--- src/rtl/lsu_apb_master.sv ---
// Load/store unit front end: turns one core load/store request into one APB transfer to an SRAM slave.
// Optional feature: define LSU_TIMEOUT_EN to abort ACCESS after 16 cycles without pready.
module lsu_apb_master #(
    parameter int ADDR_WIDTH = 32,
    parameter int DATA_WIDTH = 32
) (
    input  logic                  pclk,
    input  logic                  prst,
    input  logic                  req_valid,
    output logic                  req_ready,
    input  logic                  req_write,
    input  logic [ADDR_WIDTH-1:0] req_addr,
    input  logic [DATA_WIDTH-1:0] req_wdata,
    input  logic [1:0]            req_size,
    input  logic                  req_unsigned,
    output logic                  resp_valid,
    output logic [DATA_WIDTH-1:0] resp_rdata,
    output logic                  resp_err,
    output logic [ADDR_WIDTH-1:0] paddr,
    output logic [DATA_WIDTH-1:0] pdata,
    output logic                  psel,
    output logic                  penable,
    output logic                  pwrite,
    output logic [3:0]            pstb,
    input  logic [DATA_WIDTH-1:0] prdata,
    input  logic                  pready,
    input  logic                  perr
);

    typedef enum logic [1:0] {
        IDLE   = 2'd0,
        SETUP  = 2'd1,
        ACCESS = 2'd2,
        RESP   = 2'd3
    } state_t;

    state_t                  state_q;
    logic [1:0]              size_q;
    logic                    unsigned_q;
    logic [ADDR_WIDTH-1:0]   paddr_q;
    logic [DATA_WIDTH-1:0]   pdata_q;
    logic                    psel_q;
    logic                    penable_q;
    logic                    pwrite_q;
    logic [3:0]              pstb_q;
    logic                    resp_valid_q;
    logic                    resp_err_q;
    logic [DATA_WIDTH-1:0]   resp_rdata_q;
`ifdef LSU_TIMEOUT_EN
    logic [3:0]              tmo_q;
`endif

    function automatic logic [3:0] size_to_stb(input logic [1:0] sz);
        case (sz)
            2'b00:   return 4'b0001;
            2'b01:   return 4'b0011;
            default: return 4'b1111;
        endcase
    endfunction

    // Slave has already steered the addressed bytes down to the low lanes.
    function automatic logic [DATA_WIDTH-1:0] extend_load(input logic [DATA_WIDTH-1:0] d,
                                                          input logic [1:0] sz,
                                                          input logic uns);
        case (sz)
            2'b00: return uns ? {{(DATA_WIDTH-8){1'b0}}, d[7:0]}
                              : {{(DATA_WIDTH-8){d[7]}}, d[7:0]};
            2'b01: return uns ? {{(DATA_WIDTH-16){1'b0}}, d[15:0]}
                              : {{(DATA_WIDTH-16){d[15]}}, d[15:0]};
            default: return d;
        endcase
    endfunction

    assign req_ready  = (state_q == IDLE) && !prst;
    assign resp_valid = resp_valid_q;
    assign resp_rdata = resp_rdata_q;
    assign resp_err   = resp_err_q;
    assign paddr      = paddr_q;
    assign pdata      = pdata_q;
    assign psel       = psel_q;
    assign penable    = penable_q;
    assign pwrite     = pwrite_q;
    assign pstb       = pstb_q;

    always_ff @(posedge pclk) begin
        if (prst) begin
            state_q      <= IDLE;
            size_q       <= 2'b00;
            unsigned_q   <= 1'b0;
            paddr_q      <= '0;
            pdata_q      <= '0;
            psel_q       <= 1'b0;
            penable_q    <= 1'b0;
            pwrite_q     <= 1'b0;
            pstb_q       <= 4'b0000;
            resp_valid_q <= 1'b0;
            resp_err_q   <= 1'b0;
            resp_rdata_q <= '0;
`ifdef LSU_TIMEOUT_EN
            tmo_q        <= 4'd0;
`endif
        end else begin
            resp_valid_q <= 1'b0;
            resp_err_q   <= 1'b0;
            resp_rdata_q <= '0;
            case (state_q)
                IDLE: begin
                    if (req_valid) begin
                        if (req_size == 2'b11) begin
                            state_q      <= RESP;
                            resp_valid_q <= 1'b1;
                            resp_err_q   <= 1'b1;
                        end else begin
                            state_q    <= SETUP;
                            size_q     <= req_size;
                            unsigned_q <= req_unsigned;
                            paddr_q    <= req_addr;
                            pdata_q    <= req_wdata;
                            pwrite_q   <= req_write;
                            pstb_q     <= size_to_stb(req_size);
                            psel_q     <= 1'b1;
                            penable_q  <= 1'b0;
                        end
                    end
                end
                SETUP: begin
                    state_q   <= ACCESS;
                    penable_q <= 1'b1;
`ifdef LSU_TIMEOUT_EN
                    tmo_q     <= 4'd0;
`endif
                end
                ACCESS: begin
                    if (pready) begin
                        state_q      <= RESP;
                        psel_q       <= 1'b0;
                        penable_q    <= 1'b0;
                        pwrite_q     <= 1'b0;
                        pstb_q       <= 4'b0000;
                        resp_valid_q <= 1'b1;
                        resp_err_q   <= perr;
                        resp_rdata_q <= (perr || pwrite_q) ? '0
                                        : extend_load(prdata, size_q, unsigned_q);
                    end
`ifdef LSU_TIMEOUT_EN
                    else if (tmo_q == 4'd15) begin
                        // 16th ACCESS cycle without pready: give up on the slave.
                        state_q      <= RESP;
                        psel_q       <= 1'b0;
                        penable_q    <= 1'b0;
                        pwrite_q     <= 1'b0;
                        pstb_q       <= 4'b0000;
                        resp_valid_q <= 1'b1;
                        resp_err_q   <= 1'b1;
                    end else begin
                        tmo_q <= tmo_q + 4'd1;
                    end
`endif
                end
                RESP: begin
                    state_q <= IDLE;
                end
                default: begin
                    state_q <= IDLE;
                end
            endcase
        end
    end

endmodule

--- config.mk ---
export PLATFORM = asap7
export DESIGN_NAME = lsu_apb_master
export DESIGN_NICKNAME = d
export VERILOG_FILES = /design/src/rtl/lsu_apb_master.sv
export SDC_FILE = /design/constraint.sdc
export NUM_CORES = 1
export LEC_CHECK = 0
export BUFFER_PORTS_ARGS = -buffer_cell BUFx2_ASAP7_75t_R
export CORE_ASPECT_RATIO = 1.5
export CORE_MARGIN = 1
export CORE_UTILIZATION = 54
export CORNER = TC
export CTS_BUF_LIST = BUFx8_ASAP7_75t_R
export CTS_CLUSTER_DIAMETER = 15
export DETAILED_ROUTE_END_ITERATION = 6
export GPL_TIMING_DRIVEN = 0
export PLACE_DENSITY = 0.86
export SYNTH_ARGS = -nofsm -noshare
export SYNTH_HDL_FRONTEND = slang
export SYNTH_SLANG_ARGS = --single-unit
--- constraint.sdc ---
# times in ps, capacitances in fF
create_clock -name pclk -period 360 [get_ports pclk]
set_clock_uncertainty 10 [all_clocks]
set_input_delay 0 -clock pclk [delete_from_list [all_inputs] [get_ports pclk]]
set_output_delay 0 -clock pclk [all_outputs]
set_load 2 [all_outputs]
; After elaboration in Yosys (flattened, before gate mapping)
; Cells that the tools add are included.
[word_totals]
ff_bits = 110
latchBits = 0
mem_bits_rw = 0
rom_bits = 0
inputBits = 105
out_inout_bits = 106
elab_cells = 65
memories = 0
[op_classes]
n_addsub = 0
n_mul = 0
n_div = 0
order_cmp = 0
n_eq_ne = 9
n_shift = 0
mux = 28
bitwise_logic = 3
reduce_logical = 13
[ops]
columns = operator, count
row1 = two-way mux 32 bit, 2
row2 = case mux 32 bit (2 select lines), 1
row3 = case mux 4 bit (2 select lines), 2
row4 = two-way mux 4 bit, 3
row5 = two-way mux 1 bit, 11
row6 = case mux 1 bit (2 select lines), 4
row7 = case mux 2 bit (4 select lines), 1
row8 = AND reduction 4 bit, 2
row9 = "equality test 2 x 1 -> 1 bit, second input constant", 3
row10 = "equality test 2 bit, second input constant", 3
row11 = zero test 2 bit, 3
row12 = two-way mux 2 bit, 3
row13 = "inequality test 2 bit, second input constant", 3
row14 = OR reduction 4 bit, 1
row15 = NOT 1 bit, 3
row16 = case mux 1 bit (3 select lines), 1
row17 = AND reduction 3 bit, 1
row18 = nonzero test 3 bit, 1
row19 = AND reduction 2 bit, 1
row20 = nonzero test 2 bit, 1
row21 = logical AND 1 bit, 1
row22 = zero test 1 bit, 1
row23 = logical OR 1 bit, 1

; Longest topological paths before layout
[depth]
word_depth = 5
mapped_depth = 7
ltp_nobuf = 4

; Least setup slack after synthesis
; OpenSTA, ideal clock, no wires.
[synth_path]
kind = register to register
startpoint = reg state_q[1]
endpoint = reg paddr_q[19] (netlist: paddr[19])
setup_ps = 20.1
t_arrival_ps = 226.1
required_time_ps = 329.9
slack_ps = 103.8
stages_incl_launch_ff = 7
path_buffers = 2
period_less_slack_ps = 256.2
path_cell_list = DFFHQNx1 NAND2x2 OR3x2 INVx1 BUFx3 BUFx3 OA211x2
[synth_between]
elab_chain_cells = 2
[synth_lines]
columns = element, line
row1 = start: declaration, 37  ; state_t state_q;
row2 = start signal: assignment, 87  ; state_q <= IDLE;
row3 = start signal: assignment, 110  ; state_q <= RESP;
row4 = start signal: assignment, 114  ; state_q <= SETUP;
row5 = zero test 2 bit, 106  ; case (state_q)
row6 = AND reduction 3 bit (no source line), --
row7 = end signal: assignment, 117  ; paddr_q <= req_addr;
row8 = end: declaration, 40  ; logic [ADDR_WIDTH-1:0] paddr_q;
; No other way between the ends.
; A chain may end at the register's enable or synchronous reset.

; Worst setup path in the final report
[layout_path]
startpoint = reg state_q[1]
endpoint = reg resp_rdata_q[6] (netlist: resp_rdata[6])
[layout_between]
elab_chain_cells = 3
[layout_lines]
columns = element, line
row1 = equality test 2 bit, 106
row2 = NOT 1 bit (no source line), --
row3 = OR reduction 4 bit (no source line), --
row4 = end signal: assignment, 142  ; resp_rdata_q <= (perr || pwrite_q) ? '0
row5 = end: declaration, 48  ; logic [DATA_WIDTH-1:0] resp_rdata_q;
; No other way between the ends.

==> reports/metrics.yaml <==
timing:
  relSlewSlack_pct: 77.7
  fmax_mhz: 3450
  fin_setup_tns_ps: 0
  slew_violations: 0
  setup_ws_ps: 70.1
  period_share_pct: 80.5
  hold_viol_final: 0
  worst_pin_slew_ps: 71.3
  grt_setup_unrepaired: "false"
  period_needed_ps: 290
  setup_viol: 0
  hold_slack_ps: 0.417
placed_design:
  port_buffers: 210
  gp_congestion: 0.560
  dp_hpwl_um: 1130
  place_ws_ps: 80.5
clocking:
  cts_setup_buffers: 0
  clock-root-buffer: "BUFx8"
  clkSlewWorstSetupHoldPaths_ps: 19
  clock_path_buffers: 2
  clk_latency_ps: 55
  h-tree-depth: 3
  cts_tree: "done"
  cts_hold_buf: 158
  cts.sinks: 108
  cts_resized: 0
  cts_buffers: 9
drt:
  routedWlPerCell_um: 1.79
  first_iter_violations: 103
  drc: 0
  drt-m2-wl_um: 487
  dr_wl_m3_um: 851
  drt-vias-per-instance: 5.87
  m4_length_um: 224
  vias: 5559
  final_antenna_net_count: 0
  firstDrtPassIters: 4
  routed_wl_um: 1700
logic_synthesis:
  synthDistinctLibCells: 20
  ys_top_cells_by_area: "DFFHQNx1 52%, OA211x2 13%, OR2x2 9.3%"
  ys_warn_count: 1
  yosys.area.top_type: "DFFHQNx1"
  synth_cells: 469
  netlist_area_um2: 60.9
  syn_nets: 574
  netlist.area_leader.share_pct: 51.7
  synth.ff_latch_count: 108
  ys_seq_area_share_pct: 51.7
  syn_area_per_cell_um2: 0.130
setup_path:
  max_stage_delay_ps: 74
  cp_max_fo: 10
  crit_arrival_ps: 323
  start_kind: "register"
  path_cells: "INVx1, AND2x2, AND4x1, BUFx2, AND2x2, BUFx2"
  cpMaxStageDelayCell: "DFFHQNx1"
  worstPathRequired_ps: 393
  r2r_slack_ps: 70
  endpoint_kind: "register"
  crit_type: "reg2reg"
outcome:
  outcome: "finished clean"
pwr:
  power.density_nw_per_um2: 8870
  peakVddDrop_mv: 3.77
  p_leak_nw: 90.6
floorplan:
  fp-row-count: 47
  die_w_um: 10.7
  die-height_um: 15.0
  core_um2: 110
  pin_count: 211
  die_area_um2: 160
  start_util_pct: 55.6
finish:
  antenna_cells: 0
  fin_util_pct: 84.5
  fin_nets: 953
  synthToLayoutAreaGrowth_pct: 52.0
  drive_gt1_share_pct: 70.3
  fill_cells: 416
global_route:
  gr-total-overflow: 0
  grt_pass1_vias: 5724
  grt_first_pass_wirelength_um: 2670
  grt_max_degree: 17
  grt_use_total_pct: 13.1
run:
  drv_cap: 0
hold_path:
  hp-class: "in2reg"
-- placed cells by master (no fill, tap or decap) --
cell type,Yosys,routed
AND3x1,5,5
NAND2x2,1,1
INVx3,0,1
DFFHQNx1,108,108
INVx1,110,113
OR2x2,65,65
BUFx2,19,387
OR3x1,2,2
BUFx8,0,10
NAND2x1,3,3
BUFx3,4,4
OA21x2,17,17
INVx4,0,1
BUFx6f,6,6
INVx5,0,1
AO21x1,12,12
AO32x1,3,3
AND4x1,2,2
AND2x2,38,38
OA211x2,68,68
OAI21x1,2,2
AOI221x1,1,1
OR3x2,1,1
NOR2x1,2,2
-- path summary, 6_finish.rpt --
kind                from             to  cells after the start
min reg2reg      penable        penable                      2
max reg2reg   state_q[1]  resp_rdata[6]                      6
max           state_q[1]  resp_rdata[6]                      6
min          req_size[1]        pstb[2]                      4
-- cell usage after synthesis --
master / instances
OA21x2: 17
AO32x1: 3
BUFx2: 19
NAND2x2: 1
OAI21x1: 2
OR3x1: 2
AND2x2: 38
AND4x1: 2
INVx1: 110
NAND2x1: 3
DFFHQNx1: 108
AO21x1: 12
OA211x2: 68
OR2x2: 65
BUFx3: 4
OR3x2: 1
BUFx6f: 6
AOI221x1: 1
NOR2x1: 2
AND3x1: 5
-- power breakdown --
group	internal [W]	switching [W]
clock network	0.000100	0.000117
registers	0.000392	0.00000929
logic	0.000113	0.0000907
total	0.000605	0.000217
-- final cells by class --
class	count	area [um^2]	share of cell area, %
Inverter	110	4.81	5.19
Timing Repair Buffer	368	26.8	29.0
Sequential cell	108	31.5	34.0
Tap cell	94	2.74	2.96
Clock inverter	6	0.394	0.425
Multi-Input combinational cell	222	22.0	23.8
Buffer	29	2.61	2.82
Clock buffer	10	1.75	1.89
-- flip-flops by register name (all words and copies together), names as in the netlist --
name / cells
penable: 1
unsigned_q: 1
resp_valid: 1
pwrite: 1
pstb: 3
pdata: 32
resp_rdata: 32
state_q: 2
resp_err: 1
paddr: 32
size_q: 2
-- layer usage --
metal / vias to the layer above / share of wire [%] / global-route usage (%)
M6: 0 / 0 / 0
M2: 2784 / 29 / 22.4
M7: - / 0 / 0
M4: 113 / 13 / 6.28
M3: 442 / 50 / 28.4
M5: 0 / 7.9 / 6.53
M1: 2220 / - / -
-- per-stage QoR --
stage / total power [W] / instances / cell area, um^2
after floorplan: 0.000526 / 469 / 60.9
after global placement: 0.000584 / 773 / 79.0
after detailed placement: 0.000586 / 773 / 79.0
after CTS: 0.000819 / 947 / 92.6
after global routing: 0.000840 / 947 / 92.6
final: 0.000822 / 947 / 92.6
-- logic make-up (layout without fill, tap and decap cells) --
logic type | after synthesis | in the layout | share of synthesized area (%)
compound gates | 103 | 103 | 18.9
buf+inv | 139 | 523 | 12.2
flops | 108 | 108 | 51.7
simple gates | 119 | 119 | 17.3
-- worst max-delay path, delay by kind of cell (launching register included) --
kind | cells | cell delay, ps
buffers and inverters | 3 | 83
flip-flops | 1 | 74
AND/OR/NAND/NOR | 3 | 109
(Power assumes the default switching activity.)
